File: config.mk
export PLATFORM = asap7
export DESIGN_NAME = cordic_iter
export DESIGN_NICKNAME = d
export VERILOG_FILES = /design/src/rtl/cordic_pkg.sv /design/src/rtl/cordic_stage.sv /design/src/rtl/cordic_iter.sv
export SDC_FILE = /design/constraint.sdc
export NUM_CORES = 1
export LEC_CHECK = 0
export ABC_CLOCK_PERIOD_IN_PS = 2140
export BUFFER_PORTS_ARGS = -buffer_cell BUFx2_ASAP7_75t_R
export CAP_MARGIN = 30
export CORE_ASPECT_RATIO = 0.6
export CORE_MARGIN = 2
export CORE_UTILIZATION = 66
export CORNER = TC
export CTS_BUF_LIST = BUFx4_ASAP7_75t_R BUFx8_ASAP7_75t_R BUFx16f_ASAP7_75t_R
export CTS_CLUSTER_SIZE = 25
export DETAILED_ROUTE_END_ITERATION = 16
export PLACE_DENSITY = 0.89
export REMOVE_ABC_BUFFERS = 1
export SYNTH_ARGS = -nofsm -noshare
export SYNTH_HDL_FRONTEND = slang
export SYNTH_SLANG_ARGS = --single-unit
File: constraint.sdc
# times in ps, capacitances in fF
create_clock -name clk_i -period 2140 [get_ports clk_i]
set_clock_uncertainty 15 [all_clocks]
set_input_delay 321 -clock clk_i [delete_from_list [all_inputs] [get_ports clk_i]]
set_output_delay 321 -clock clk_i [all_outputs]
set_load 2 [all_outputs]
File: src/rtl/cordic_pkg.sv
// Shared types and the elaboration-time arctangent table generator for the
// iterative CORDIC engine.
package cordic_pkg;

    typedef enum logic [1:0] {
        IDLE = 2'd0,
        RUN  = 2'd1,
        DONE = 2'd2
    } state_e;

    typedef enum logic {
        ROTATION  = 1'b0,
        VECTORING = 1'b1
    } mode_e;

    localparam real Pi = 3.14159265358979323846;

    // Binary angle: a full circle spans 2^width codes, so one radian is
    // 2^(width-1)/pi codes. Only ever called with constant arguments.
    function automatic int atan_lut(input int i, input int width);
        real angle;
        angle = $atan(1.0 / (2.0 ** i)) * (2.0 ** (width - 1)) / Pi;
        return $rtoi(angle + 0.5);
    endfunction

endpackage

File: src/rtl/cordic_stage.sv
// One CORDIC micro-rotation: shift-and-add update of x, y and the residual
// angle z, with d_i = 1 meaning d = +1 and d_i = 0 meaning d = -1.
module cordic_stage #(
    parameter int Width = 16,
    parameter int CntW  = 4
) (
    input  logic [Width-1:0] x_i,
    input  logic [Width-1:0] y_i,
    input  logic [Width-1:0] z_i,
    input  logic [CntW-1:0]  i_i,
    input  logic             d_i,
    input  logic [Width-1:0] atan_i,
    output logic [Width-1:0] x_o,
    output logic [Width-1:0] y_o,
    output logic [Width-1:0] z_o
);

    logic signed [Width-1:0] x_sh;
    logic signed [Width-1:0] y_sh;

    assign x_sh = $signed(x_i) >>> i_i;
    assign y_sh = $signed(y_i) >>> i_i;

    assign x_o = d_i ? (x_i - y_sh)   : (x_i + y_sh);
    assign y_o = d_i ? (y_i + x_sh)   : (y_i - x_sh);
    assign z_o = d_i ? (z_i - atan_i) : (z_i + atan_i);

endmodule

File: src/rtl/cordic_iter.sv
// Iterative CORDIC engine: one micro-rotation per clock, valid/ready on both
// sides, gain left uncompensated for the caller to prescale.
module cordic_iter
    import cordic_pkg::*;
#(
    parameter int Width = 16,
    parameter int Iter  = 16
) (
    input  logic             clk_i,
    input  logic             rst_ni,
    input  logic             in_valid_i,
    output logic             in_ready_o,
    input  logic             mode_i,
    input  logic [Width-1:0] x_i,
    input  logic [Width-1:0] y_i,
    input  logic [Width-1:0] z_i,
    output logic             out_valid_o,
    input  logic             out_ready_i,
    output logic [Width-1:0] x_o,
    output logic [Width-1:0] y_o,
    output logic [Width-1:0] z_o,
    output logic             busy_o
);

    localparam int              CntW  = (Iter > 1) ? $clog2(Iter) : 1;
    localparam logic [CntW-1:0] LastI = CntW'(Iter - 1);

    state_e          state_q, state_d;
    mode_e           mode_q, mode_d;
    logic [CntW-1:0] i_q, i_d;
    logic [Width-1:0] x_q, y_q, z_q;
    logic [Width-1:0] x_d, y_d, z_d;
    logic [Width-1:0] x_nx, y_nx, z_nx;
    logic [Width-1:0] atan_tbl [Iter];
    logic [Width-1:0] atan_cur;
    logic             dir;

    for (genvar g = 0; g < Iter; g++) begin : g_lut
        localparam logic [Width-1:0] Atan = Width'(atan_lut(g, Width));
        assign atan_tbl[g] = Atan;
    end

    assign atan_cur = atan_tbl[i_q];
    // Rotation drives z toward 0; vectoring drives y toward 0.
    assign dir = (mode_q == VECTORING) ? y_q[Width-1] : ~z_q[Width-1];

    cordic_stage #(
        .Width (Width),
        .CntW  (CntW)
    ) u_stage (
        .x_i    (x_q),
        .y_i    (y_q),
        .z_i    (z_q),
        .i_i    (i_q),
        .d_i    (dir),
        .atan_i (atan_cur),
        .x_o    (x_nx),
        .y_o    (y_nx),
        .z_o    (z_nx)
    );

    // NOTE: every signal gets its hold value first, so no path through the
    // case leaves one unassigned and no latch is inferred.
    always_comb begin
        state_d = state_q;
        mode_d  = mode_q;
        i_d     = i_q;
        x_d     = x_q;
        y_d     = y_q;
        z_d     = z_q;
        unique case (state_q)
            IDLE: begin
                if (in_valid_i) begin
                    x_d     = x_i;
                    y_d     = y_i;
                    z_d     = z_i;
                    mode_d  = mode_e'(mode_i);
                    i_d     = '0;
                    state_d = RUN;
                end
            end
            RUN: begin
                x_d = x_nx;
                y_d = y_nx;
                z_d = z_nx;
                // The counter parks on its last value so it never wraps.
                if (i_q == LastI) begin
                    state_d = DONE;
                end else begin
                    i_d = i_q + CntW'(1);
                end
            end
            DONE: begin
                if (out_ready_i) begin
                    state_d = IDLE;
                end
            end
            default: state_d = IDLE;
        endcase
    end

    // NOTE: sequential state uses non-blocking assignments so every register
    // samples the pre-edge values, independent of statement order.
    always_ff @(posedge clk_i or negedge rst_ni) begin
        if (!rst_ni) begin
            state_q <= IDLE;
            mode_q  <= ROTATION;
            i_q     <= '0;
            x_q     <= '0;
            y_q     <= '0;
            z_q     <= '0;
        end else begin
            state_q <= state_d;
            mode_q  <= mode_d;
            i_q     <= i_d;
            x_q     <= x_d;
            y_q     <= y_d;
            z_q     <= z_d;
        end
    end

    assign in_ready_o  = (state_q == IDLE);
    assign out_valid_o = (state_q == DONE);
    assign busy_o      = (state_q != IDLE);
    assign x_o         = x_q;
    assign y_o         = y_q;
    assign z_o         = z_q;

endmodule

# [Word-level counts from Yosys, hierarchy flattened]
# Memory sizes are Yosys's and may differ from the RTL's.
# Cells that the tools add are included.
# Widths: inputs -> output; s select.
[op_classes] add_sub_neg=7 mul=0 n_div=0 n_lt_le_gt_ge=1 eq_ne=7 shift=2 n_mux=19 bitwise_logic=2 reduce_logical=7
[ops] op="$mux 16" n=8
[ops] op="$pmux 16 s2" n=3
[ops] op="$add 16x16->16" n=3
[ops] op="$sub 16x16->16" n=3
[ops] op="$sshr 16x4->16" n=2
[ops] op="$mux 4" n=2
[ops] op="$pmux 4 s2" n=1
[ops] op="$mux 2" n=3
[ops] op="$ne 2x2->1 const B" n=3
[ops] op="$pmux 2 s3" n=1
[ops] op="$reduce_and 3->1" n=2
[ops] op="$ge 5x5->1 const B" n=1
[ops] op="$not 4->5" n=1
[ops] op="$add 4x1->4 const B" n=1
[ops] op="$eq 4x4->1 const B" n=1
[ops] op="$reduce_and 2->1" n=2
[ops] op="$reduce_bool 2->1" n=2
[ops] op="$eq 2x1->1 const B" n=1
[ops] op="$eq 2x2->1 const B" n=1
[ops] op="$logic_not 2->1" n=1
[ops] op="$ne 2x1->1 const B" n=1
[ops] op="$mux 1" n=1
[ops] op="$not 1->1" n=1
[word_totals] regBits=55 latchBits=0 mem_bits_rw=0 romBits=256 inputBits=53 output_inout_bits=51 elab_cells=52 n_memories=1
[mem_list] memory="(no name shown)" words=16 width=16 read_ports=1 rd_ports_with_merged_regs=0 wr=0 line="cordic_iter.sv:43" rtl="assign atan_cur = atan_tbl[i_q];"

# [Logic depth before layout (Yosys ltp)]
# Gate-level depths: netlist of run 1.
[depth] depth_word=7 mapped_depth=23 depth_no_buf=20

# [Hierarchy]
# From an unflattened synthesis of run 1, not the netlist that was laid out.
[unflattened] hier_cells=1269 hier_area_um2=147.360
[modules_own_cells] mod="cordic_stage" n_inst=1 cells_each=876 area_per_inst_um2=98.269 seq_area_each_um2=0.000
[modules_own_cells] mod="cordic_iter" n_inst=1 cells_each=393 area_per_inst_um2=49.091 seq_area_each_um2=20.849

# [Worst setup path after synthesis of run 1]
# OpenSTA, ideal clock, no wires.
[synth_timing] path_type="flip-flop to flip-flop" start="register i_q[3]" end="register z_q[13], in the netlist z_o[13]" setup_time_ps=20.6 arrival_ps=743.2 t_required_ps=2104.4 slack_ps=1361.2 stages_incl_launch_ff=24 n_path_buf=5 period_less_slack_ps=778.8 path_cell_list="DFFASRHQNx1 -> BUFx2 -> BUFx2 -> BUFx2 -> BUFx2 -> BUFx2 -> AO21x1 -> XNOR2x2 -> AO21x1 -> AND2x2 -> FAx1 -> FAx1 -> INVx1 -> AO211x2 -> AO221x1 -> AO222x2 -> AND2x2 -> AND3x1 -> AO221x1 -> NAND2x1 -> XNOR2x2 -> AO21x1 -> NAND2x1 -> AND3x1"
[synth_between] elab_chain_len=7 elab_cells_between_ends=8 cone_classes="add/sub (2); mux (4); bitwise (1); memory (1)"
[synth_lines] element="start, declared" line="cordic_iter.sv:30" rtl="logic [CntW-1:0] i_q, i_d;"
[synth_lines] element="start signal, assigned" line="cordic_iter.sv:115" rtl="i_q <= i_d;"
[synth_lines] element="$not 4->5 (not written as such) (*)" line="cordic_iter.sv:43"
[synth_lines] element="$mem_v2 16x16 (*)"
[synth_lines] element="$mux 16 (not written as such) (*) (2 in a row)" line="cordic_iter.sv:43"
[synth_lines] element="$add 16x16->16 / $sub 16x16->16 (equally long branches)" line="cordic_stage.sv:26" rtl="assign z_o = d_i ? (z_i - atan_i) : (z_i + atan_i);"
[synth_lines] element="$mux 16 (*)" line="cordic_stage.sv:26"
[synth_lines] element="$pmux 16 s2 (*)" line="cordic_iter.sv:71" rtl="unique case (state_q)"
[synth_lines] element="end signal, assigned" line="cordic_iter.sv:118" rtl="z_q <= z_d;"
[synth_lines] element="end, declared" line="cordic_iter.sv:31" rtl="logic [Width-1:0] x_q, y_q, z_q;"
# Mark *: on every way between the ends. The rest lies on a longest branch, timed or not. The select of a mux whose other input is x is not followed.
# A chain may end at the register's enable or synchronous reset.

# [Final worst setup path of run 1]
[layout_timing] start="register i_q[0]" end="register x_q[14], in the netlist x_o[14]"
[layout_between] elab_chain_len=4 elab_cells_between_ends=5 cone_classes="add/sub (2); shift (1); mux (2)"
[layout_lines] element="$sshr 16x4->16 (*)" line="cordic_stage.sv:22" rtl="assign y_sh = $signed(y_i) >>> i_i;"
[layout_lines] element="$add 16x16->16 / $sub 16x16->16 (equally long branches)" line="cordic_stage.sv:24" rtl="assign x_o = d_i ? (x_i - y_sh) : (x_i + y_sh);"
[layout_lines] element="$mux 16 (*)" line="cordic_stage.sv:24"
[layout_lines] element="$pmux 16 s2 (*)" line="cordic_iter.sv:71"
[layout_lines] element="end signal, assigned" line="cordic_iter.sv:109" rtl="x_q <= '0;"
[layout_lines] element="end signal, assigned" line="cordic_iter.sv:116" rtl="x_q <= x_d;"
[layout_lines] element="end, declared" line="cordic_iter.sv:31"
# Mark *: on every way between the ends. The rest lies on a longest branch, timed or not.

==> summary.txt, run 1 <==
Clocking
  – CTS resizes: 0
  – H-tree depth: 2
  – Worst skew pair latency: roughly 66 ps
  – Post-CTS Setup Repair Bufs: 0
  – # clock sinks: 55
  – Num CTS Buffers: 5
  – Clk root buf: BUFx4
  – CTS tree: done
  – # hold bufs at CTS: 0
  – CTS Buffer Depth: 2
  – Worst-path clk slew: 37 ps

Finish
  – Fraction of layout cells with a size suffix above 1: between 40% and 50%
  – Commonest non-fill, non-tap cell in the layout: BUFx2
  – Fillers: between 1,000 and 1,500
  – Layout area overhead: 5.90%
  – Most frequent cells in the layout: BUFx2 (103), NAND2x1 (91), AO21x1 (86), INVx1 (83), OA211x2 (79)
  – N_diodes: 0
  – Multi-input logic area: 97.2 sq um
  – Final cell count without fillers: between 1,000 and 1,500
  – Sequential Area: approximately 21 sq um
  – Layout Nets: about 1,200

Floorplan
  – Ports: around 100
  – Die Wd: 22.0 microns
  – Initial core utilization: between 60 and 70%
  – Die Span Y: around 15 microns
  – # rows: 39
  – Core ar.: 189 sq um
  – Die area: 326 sq um

Critical path
  – Slowest stage delay, CP: around 140 ps
  – Critical Path End: x_o[14]
  – CP required: about 2200 ps
  – Worst setup startpoint: i_q[0]
  – CP Buf/Inv Count: 2
  – Worst r2r dst: x_o[14]
  – CP Data Arrival Time: around 930 ps
  – Reg2Reg Depth: 18
  – CP Cell Sequence: BUFx3 -> NAND2x1 -> OA211x2 -> OR3x1 -> NAND3x1 -> AO21x1 -> XNOR2x2 -> FAx1 -> INVx1 -> OR3x1 -> OA221x2 -> OR5x1 -> AND5x1 -> OA21x2 -> OA31x2 -> AND3x1 -> OR5x1 -> OA211x2
  – RR Startpoint: i_q[0]
  – WS Path Type: reg -> reg
  – Levels on crit path: 18
  – Flop2flop setup slack: around 1300 ps
  – Maximum fanout along the worst path: 70
  – Startpoint types: flop
  – Critical path endpoint category: flop
  – Slowest library cell on the worst path: DFFASRHQNx1
  – Crit-path leading delay family: simple AND/OR/NAND/NOR gates

GRT
  – Largest net degree at the start of global routing: 71
  – GRT Total Usage: between 10% and 20%
  – First-pass GRT wire length: between 5 and 6 mm
  – Overflow after GRT: 0
  – Vias in the first global route: 9,383

Route
  – M3 WL post-DR: between 1 and 1.5 mm
  – DRT antenna net count: 0
  – Routed M2 length: roughly 1.2 mm
  – DRT Pass-1 Iters: 4
  – Initial DRC count: approximately 300
  – Wire per inst: roughly 2.7 microns
  – Vias: between 10,000 and 15,000
  – DRC Markers: 0
  – Routed wl M4: roughly 730 microns
  – Vias per inst: roughly 9.0
  – Final wirelength: around 3.4 mm

Synthesis
  – Syn Inst Count: 1,071
  – Synthesized area per cell: about 0.12 sq um
  – Asr flop ratio synth: 100%
  – Ys flop type: DFFASRHQNx1
  – Synth top area cells: DFFASRHQNx1 (16%), OA211x2 (7.2%), XNOR2x2 (6.7%)
  – Post-Syn Area: between 100 and 150 sq um
  – Yosys top cell by area: DFFASRHQNx1
  – Register area share after synthesis: 16.2%
  – Yosys warns: 1
  – Number of synthesized register bits: 55
  – Top cell type's share of synthesized area: roughly 16%
  – Unique masters post-synth: 47

Timing
  – Tmin final: about 880 ps
  – Maximum clock rate: between 1 and 1.5 GHz
  – Setup TNS: 0 ps
  – Final hold violation count: 0
  – Rel. slew slack: between 20% and 30%
  – Final setup vio count: 0
  – RSZ-0062 raised after global routing: false
  – Worst Tran Pin Value: 253 ps
  – Period utilization: 41.2%
  – Pins Over Slew Limit: 0

Job
  – Max cap viols: 0

Worst hold path
  – Min-delay worst type: reg -> reg

Placed design
  – Cell count after placement: roughly 1,200
  – Placed wire-length estimate: between 2 and 3 mm
  – Gpl congestion: between 0.6 and 0.7
  – Port bufs: 103

Status
  – Status: complete, no violations
==> registers in the layout, indices dropped and copies added (netlist names) <==
signal   cells
i_q          4
mode_q       1
state_q      2
x_o         16
y_o         16
z_o         16
==> per-layer routing <==
metal / vias to the layer above / GRT usage [%] / share of wire, %
M1: 3972 / - / -
M2: 5862 / 31.3 / 36
M3: 1228 / 20.2 / 40
M4: 91 / 6.20 / 21
M5: 2 / 1.54 / 2.3
M6: 0 / 0 / 0.030
M7: - / 0 / 0
==> cell families (layout without fill, tap and decap cells) <==
logic type / Yosys count / count (layout) / synth area share [%]
other: 1 / 55 / 0.0341
xor gates and xnor gates: 85 / 85 / 10.8
adders and majority gates: 32 / 32 / 3.61
DFF: 55 / 55 / 16.2
and+or+nand+nor: 342 / 342 / 24.3
buffers and inverters: 168 / 207 / 8.03
AOI/OAI and AO/OA: 388 / 388 / 37.0
==> metrics by stage <==
step                      hold slack [ps]  cell area, sq um  setup WS (ps)  utilization (%)
after global placement               62.9               135           1300             71.5
final                                63.0               136           1259             72.0
after global routing                 66.0               136           1246             72.0
after floorplan                      61.4               124           1066                -
after detailed placement             65.0               135           1286             71.5
after CTS                            63.1               136           1279             72.0
==> area by class of cell <==
class                      instances  area share (%)
clock buffer                       5           0.375
tap                               78            1.67
inverter                          86            2.80
timing repair buffer             113            6.16
multi-input combinational        847            71.5
clock inverter                     3           0.407
tie                               55            1.77
sequential                        55            15.3
==> synth_stat cells, types with 11 or more instances <==
master / number
OA211x2: 79
DFFASRHQNx1: 55
AO221x1: 14
AOI21x1: 18
NAND2x1: 91
XNOR2x1: 12
OA31x2: 17
OAI21x1: 27
XNOR2x2: 54
OR4x1: 11
MAJx2: 26
OR2x2: 35
AO32x1: 25
AND3x1: 27
XOR2x2: 19
OA21x2: 67
AO21x1: 86
BUFx2: 70
NOR2x1: 34
AND2x2: 51
INVx1: 83
OR3x1: 69
==> worst min-delay path by stage <==
stage                     startpoint      to  slack, ps  depth (start not counted)
after CTS                     z_o[2]  z_o[2]         63                          2
after floorplan               z_o[2]  z_o[2]         61                          2
after global routing          z_o[2]  z_o[2]         66                          2
after global placement        z_o[2]  z_o[2]         63                          2
final                         z_o[2]  z_o[2]         63                          2
after detailed placement      z_o[2]  z_o[2]         65                          2
==> tightest hold or removal path, delay by kind of cell, from the launching register on <==
family / cells / cell delay, ps
flip-flops: 1 / 61
AO/OA/AOI/OAI: 2 / 37
Power of run 1 is left out: the tool's default activity adds up to more than one toggle a clock period on the data nets, which glitch-free logic cannot reach.
==> run 2: changes to the inputs <==
- ABC_AREA: not set -> 1
- ABC_CLOCK_PERIOD_IN_PS: 2140 -> 720
- CORE_UTILIZATION: 66 -> 56
- PLACE_DENSITY: 0.89 -> 0.8
- clock period: 2140 -> 720 ps (I/O delays scaled with it)
==> run 2 against run 1 <==
  * First-iteration DRC count down 21%
  * Sequential cell count unchanged
  * Critical path depth grew 2
==> summary.txt, run 2 <==
Critical path
  – CP required: 738 ps (-1449 ps)
  – Maximum fanout along the worst path: 65 (-7.1%)
  – CP Data Arrival Time: 707 ps (-221 ps)
  – Critical path endpoint category: flop
  – WS Path Type: reg -> reg
  – Startpoint types: flop

Synthesis
  – Top cell type's share of synthesized area: 13.2% (-3.0 points)
  – Asr flop ratio synth: 100% (unchanged)
  – Unique masters post-synth: 43 (-8.5%)
  – Number of synthesized register bits: 55 (unchanged)
  – Largest family of logic cells by synthesized area: compound AO/OA/AOI/OAI gates
  – Yosys warns: 1 (unchanged)
  – Ys flop type: DFFASRHQNx1
  – Adder-cell share of the synthesized area: 1.04% (-2.6 points)
  – XOR/XNOR share of the synthesized area: 5.96% (-4.8 points)
  – Simple-gate portion of the synthesized area: 34.4% (+10 points)
  – Compound-gate portion of the synthesized area: 34.5% (-2.5 points)
  – Register area share after synthesis: 12.4% (-3.8 points)
  – Synth top area cells: OAI21x1 (13%), AOI21x1 (13%), DFFASRHQNx1 (12%)
  – Synthesized area per cell: 0.110 sq um (-8.5%)
  – Count leader, synth: INVx1
  – Post-Syn Area: 168 sq um (+31%)
  – Yosys top cell by area: OAI21x1
  – Top cells by instance count after synthesis: INVx1 (208), NAND2x1 (198), OAI21x1 (190), AOI21x1 (183), NOR2x1 (183)
  – Syn Inst Count: 1,529 (+43%)

Clocking
  – CTS tree: done
  – Num CTS Buffers: 5 (unchanged)
  – CTS Buffer Depth: 2 (unchanged)
  – # hold bufs at CTS: 0 (unchanged)
  – Post-CTS Setup Repair Bufs: 0 (unchanged)
  – CTS resizes: 0 (unchanged)
  – # clock sinks: 55 (unchanged)
  – Worst skew pair latency: 56 ps (-10 ps)
  – H-tree depth: 2 (unchanged)
  – Worst-path clk slew: 25 ps (-12 ps)
  – Clk root buf: BUFx8

Finish
  – Fraction of layout cells with a size suffix above 1: 21.2% (-22 points)
  – Final cell count without fillers: 1,729 (+39%)
  – Most frequent cells in the layout: INVx1 (206), NAND2x1 (198), OAI21x1 (190), NOR2x1 (183), AOI21x1 (183)
  – Commonest non-fill, non-tap cell in the layout: INVx1
  – Layout area overhead: 4.03%
  – Layout Nets: 1,689 (+38%)
  – N_diodes: 0 (unchanged)

Timing
  – RSZ-0062 raised after global routing: false
  – Rel. slew slack: 31.7% (+11 points)
  – Pins Over Slew Limit: 0 (unchanged)
  – Final setup margin: 31.4 ps (-1228 ps)
  – Final setup vio count: 0 (unchanged)
  – Tmin final: 689 ps (-192 ps)
  – Period utilization: 95.6% (+54 points)
  – Maximum clock rate: 1.45 GHz (+28%)
  – Worst Tran Pin Value: 219 ps (-34.8 ps)
  – Final hold violation count: 0 (unchanged)
  – Hold slack final: 56.1 ps (-6.92 ps)

GRT
  – M4 Resource Use GR: 4.24% (-2.0 points)
  – Gr busiest metal: M2
  – GRT Total Usage: 10.8% (-1.3 points)
  – M3 GRT Util: 19.3% (-0.95 points)
  – Vias in the first global route: 12,000 (+28%)
  – Overflow after GRT: 0 (unchanged)
  – First-pass GRT wire length: 6.46 mm (+27%)
  – M2 Use GR: 27.9% (-3.4 points)
  – Largest net degree at the start of global routing: 66 (-7.0%)

Route
  – Initial DRC count: 234 (-21%)
  – Wire per inst: 2.42 microns (-11%)
  – DRT Pass-1 Iters: 4 (unchanged)
  – DRC Markers: 0 (unchanged)
  – M3 WL post-DR: 1.79 mm (+31%)
  – Routed wl M4: 676 microns (-7.0%)
  – Vias per inst: 7.87 (-12%)
  – Routed M2 length: 1.65 mm (+37%)
  – Vias: 13,600 (+22%)
  – Final wirelength: 4.19 mm (+24%)
  – DRT antenna net count: 0 (unchanged)

Floorplan
  – Core ar.: 294 sq um (+56%)
  – Die Wd: 26.3 microns (+20%)
  – Ports: 104 (unchanged)
  – Die Span Y: 17.4 microns (+18%)
  – # rows: 49 (+26%)
  – Initial core utilization: 57.0% (-11 points)
  – Die area: 458 sq um (+41%)

Placed design
  – Placed wire-length estimate: 3.39 mm (+35%)
  – Port bufs: 103 (unchanged)
  – Cell count after placement: 1,721 (+39%)
  – Gpl congestion: 0.607 (-3.7%)
  – Pre-CTS WS: 62.5 ps (-1224 ps)

Worst hold path
  – Min-delay worst type: in -> reg

Status
  – Status: complete, no violations

Job
  – Max cap viols: 0 (unchanged)
[run 2: metrics by stage]
| step | area (sq um) | TNS, ps | util (%) |
|---|---|---|---|
| 2_1_floorplan | 161 | -9421 | - |
| 3_3_place_gp | 173 | 0 | 58.8 |
| 3_5_place_dp | 173 | 0 | 58.8 |
| 4_1_cts | 174 | 0 | 59.3 |
| 5_1_grt | 174 | 0 | 59.3 |
| 6_report | 174 | 0 | 59.3 |
[run 2: cell type report]
type                       count  area [sq um]
clock buffer                   5         0.875
clock inverter                 3         0.539
fill                        1607           120
inverter                     228          10.4
multi-input combinational   1166           127
sequential                    55          20.8
tap                           98          2.86
tie                           55          2.41
timing repair buffer         119          9.32
[run 2: per-layer routing]
layer	vias to the layer above	part of all wire [%]
M7	-	0
M6	0	0
M4	85	16
M3	1084	43
M2	7368	39
M1	5068	-
M5	2	1.8
[run 2: logic make-up (layout without fill, tap and decap cells)]
group | after synthesis | after routing
AO/OA/AOI/OAI | 513 | 513
XOR/XNOR | 62 | 62
adder cells (fa/ha/maj) | 10 | 10
buffers and inverters | 307 | 355
flip-flops | 55 | 55
other | 1 | 55
AND/OR/NAND/NOR | 581 | 581
[run 2: final timing paths]
check,start,end,slack [ps],cells after the start
max in group asynchronous,rst_ni,x_o[14],562,2
hold reg to reg,z_o[8],z_o[8],64,3
setup / recovery,i_q[0],x_o[9],31,20
hold / removal,y_i[9],y_o[9],56,3
setup reg to reg,i_q[0],x_o[9],31,20
min in group asynchronous,rst_ni,z_o[5],78,2
[run 2: critical path: stages (launching register included)]
cell and delay (ps):
DFFASRHQNx1 79, BUFx10 45, NOR2x1 52, INVx1 31, NAND3x1 20, AOI21x1 20
OAI21x1 18, NAND2x2 29, NOR2x1 16, XOR2x2 35, FAx1 41, FAx1 54
INVx1 22, NAND2x1 15, AOI21x1 18, INVx1 14, NOR2x1 20, NOR2x1 15
XOR2x2 36, NOR2x1 11, OAI22x1 14
Power of run 2 is left out for the same reason.
==> run 3: changes to the inputs <==
- ABC_AREA: 1 -> not set
- CAP_MARGIN: 30 -> 40
- CORE_UTILIZATION: 56 -> 55
- PLACE_DENSITY: 0.8 -> 0.86
==> run 3 against run 2 <==
  * Global-route usage is 0.19 points higher
  * Die area is 18% lower
  * Critical path depth is 4 lower
  * Via count is 16% lower
  * Worst setup slack worse by 25 ps
  * Largest cell class unchanged
==> summary.txt, run 3 (synthesis results as in run 1) <==
Timing
  – Worst Tran Pin Value: 225 ps (+6.69 ps)
  – Maximum clock rate: 1.40 GHz (-3.5%)
  – Tmin final: 714 ps (+25.1 ps)
  – Final hold violation count: 0 (unchanged)
  – Pins Over Slew Limit: 0 (unchanged)
  – RSZ-0062 raised after global routing: false
  – Rel. slew slack: 29.6% (-2.1 points)
  – Final setup vio count: 0 (unchanged)
  – Period utilization: 99.1% (+3.5 points)

Critical path
  – WS Path Type: reg -> reg
  – Flop2flop setup slack: 6 ps (-25 ps)
  – Maximum fanout along the worst path: 44 (-32%)
  – Startpoint types: flop
  – CP required: 768 ps (+29 ps)
  – Reg2Reg Depth: 16 (-20%)
  – RR Startpoint: i_q[0]
  – Worst r2r dst: x_o[14]
  – Critical path endpoint category: flop
  – CP Data Arrival Time: 761 ps (+55 ps)

GRT
  – GRT Total Usage: 11.0% (+0.19 points)
  – Vias in the first global route: 9,623 (-20%)
  – Largest net degree at the start of global routing: 56 (-15%)
  – Overflow after GRT: 0 (unchanged)
  – First-pass GRT wire length: 5.31 mm (-18%)

Route
  – Vias per inst: 8.91 (+13%)
  – Routed wl M4: 771 microns (+14%)
  – Wire per inst: 2.79 microns (+15%)
  – DRT antenna net count: 0 (unchanged)
  – M3 WL post-DR: 1.44 mm (-19%)
  – DRC Markers: 0 (unchanged)
  – Final wirelength: 3.58 mm (-14%)
  – Initial DRC count: 423 (+81%)
  – Routed M2 length: 1.27 mm (-23%)
  – Vias: 11,400 (-16%)
  – DRT Pass-1 Iters: 4 (unchanged)

Finish
  – Most frequent cells in the layout: BUFx2 (103), NAND2x1 (91), AO21x1 (86), INVx1 (83), OA211x2 (79)
  – Fraction of layout cells with a size suffix above 1: 45.0% (+24 points)
  – Commonest non-fill, non-tap cell in the layout: BUFx2
  – Multi-input logic area: 97.2 sq um (-24%)
  – Layout area overhead: 8.78%
  – Layout Nets: 1,254 (-26%)
  – Fillers: 1,205 (-25%)
  – Sequential Area: 20.8 sq um (unchanged)
  – Final cell count without fillers: 1,282 (-26%)
  – N_diodes: 0 (unchanged)

Floorplan
  – Ports: 104 (unchanged)
  – Die area: 376 sq um (-18%)
  – Die Span Y: 15.8 microns (-9.0%)
  – Initial core utilization: 56.3% (-0.71 points)
  – # rows: 43 (-12%)
  – Die Wd: 23.7 microns (-9.9%)
  – Core ar.: 228 sq um (-22%)

Clocking
  – # hold bufs at CTS: 0 (unchanged)
  – Worst skew pair latency: 67 ps (+11 ps)
  – CTS Buffer Depth: 2 (unchanged)
  – Worst-path clk slew: 33 ps (+8 ps)
  – Num CTS Buffers: 5 (unchanged)
  – Clk root buf: BUFx4
  – # clock sinks: 55 (unchanged)
  – CTS tree: done
  – H-tree depth: 2 (unchanged)

Placed design
  – Port bufs: 103 (unchanged)
  – Placed wire-length estimate: 2.73 mm (-19%)
  – Cell count after placement: 1,269 (-26%)
  – Gpl congestion: 0.621 (+2.3%)

Worst hold path
  – Min-delay worst type: in -> async

Status
  – Status: complete, no violations

Job
  – Max cap viols: 0 (unchanged)
[run 3: cell count changes in the layout (fill, tap and decap cells not counted), moves of 53 or more]
cell and delta:
AOI21x1 -165, OAI21x1 -163, INVx1 -123, NAND2x1 -107, OR3x1 +53, NOR2x1 -149
OA211x2 +78
[run 3: worst max-delay path by stage]
stage | cells after the start | endpoint | slack (ps) | from
2_1_floorplan | 19 | z_o[13] | -354 | i_q[0]
3_3_place_gp | 20 | z_o[13] | 26 | i_q[0]
3_5_place_dp | 17 | y_o[14] | 21 | i_q[0]
4_1_cts | 20 | z_o[13] | 11 | i_q[0]
5_1_grt | 19 | x_o[14] | 0.4 | i_q[0]
6_report | 16 | x_o[14] | 6 | i_q[0]
[run 3: through the flow]
stage / worst slack (ps) / TNS, ps / util [%] / hold WS, ps / area [sq um]
6_report: 6.28 / 0 / 61.2 / 40.6 / 140
5_1_grt: 0.413 / 0 / 61.2 / 38.0 / 140
4_1_cts: 11.4 / 0 / 60.8 / 43.1 / 139
3_5_place_dp: 21.0 / 0 / 60.5 / 64.9 / 138
3_3_place_gp: 26.1 / 0 / 60.5 / 64.3 / 138
2_1_floorplan: -354 / -7864 / - / 61.4 / 124
[run 3: timing repair]
action,CTS,global route
setup buffers,0,3
resized for setup,0,6
endpoints found under the setup margin,0,6
[run 3: area by class of cell]
cell class / count / share of cell area [%]
clock buffers: 5 / 0.365
multi-input cells: 847 / 69.6
inverters: 86 / 2.73
clock inverters: 3 / 0.167
flip-flops and latches: 55 / 14.9
well taps: 86 / 1.80
tie cells: 55 / 1.72
repair buffers: 145 / 8.68
[run 3: metal layers]
layer	share of wire, %	vias up	GRT usage, %
M2	35	6048	28.8
M1	-	4034	-
M6	0	0	0
M5	2.8	0	1.86
M4	22	100	5.40
M3	40	1246	18.2
M7	0	-	0
[run 3: worst max-delay path: stages (launching register included)]
cell and delay, ps:
DFFASRHQNx1 71, BUFx10 37, BUFx3 47, OA211x2 41, NOR3x1 23, AO211x2 37
AND4x1 43, AO21x1 26, XNOR2x2 42, OA221x2 47, OR5x1 49, AND5x1 37
OA21x2 36, OA31x2 29, AND3x1 23, OR5x1 44, OA211x2 38
Power of run 3 is left out for the same reason.
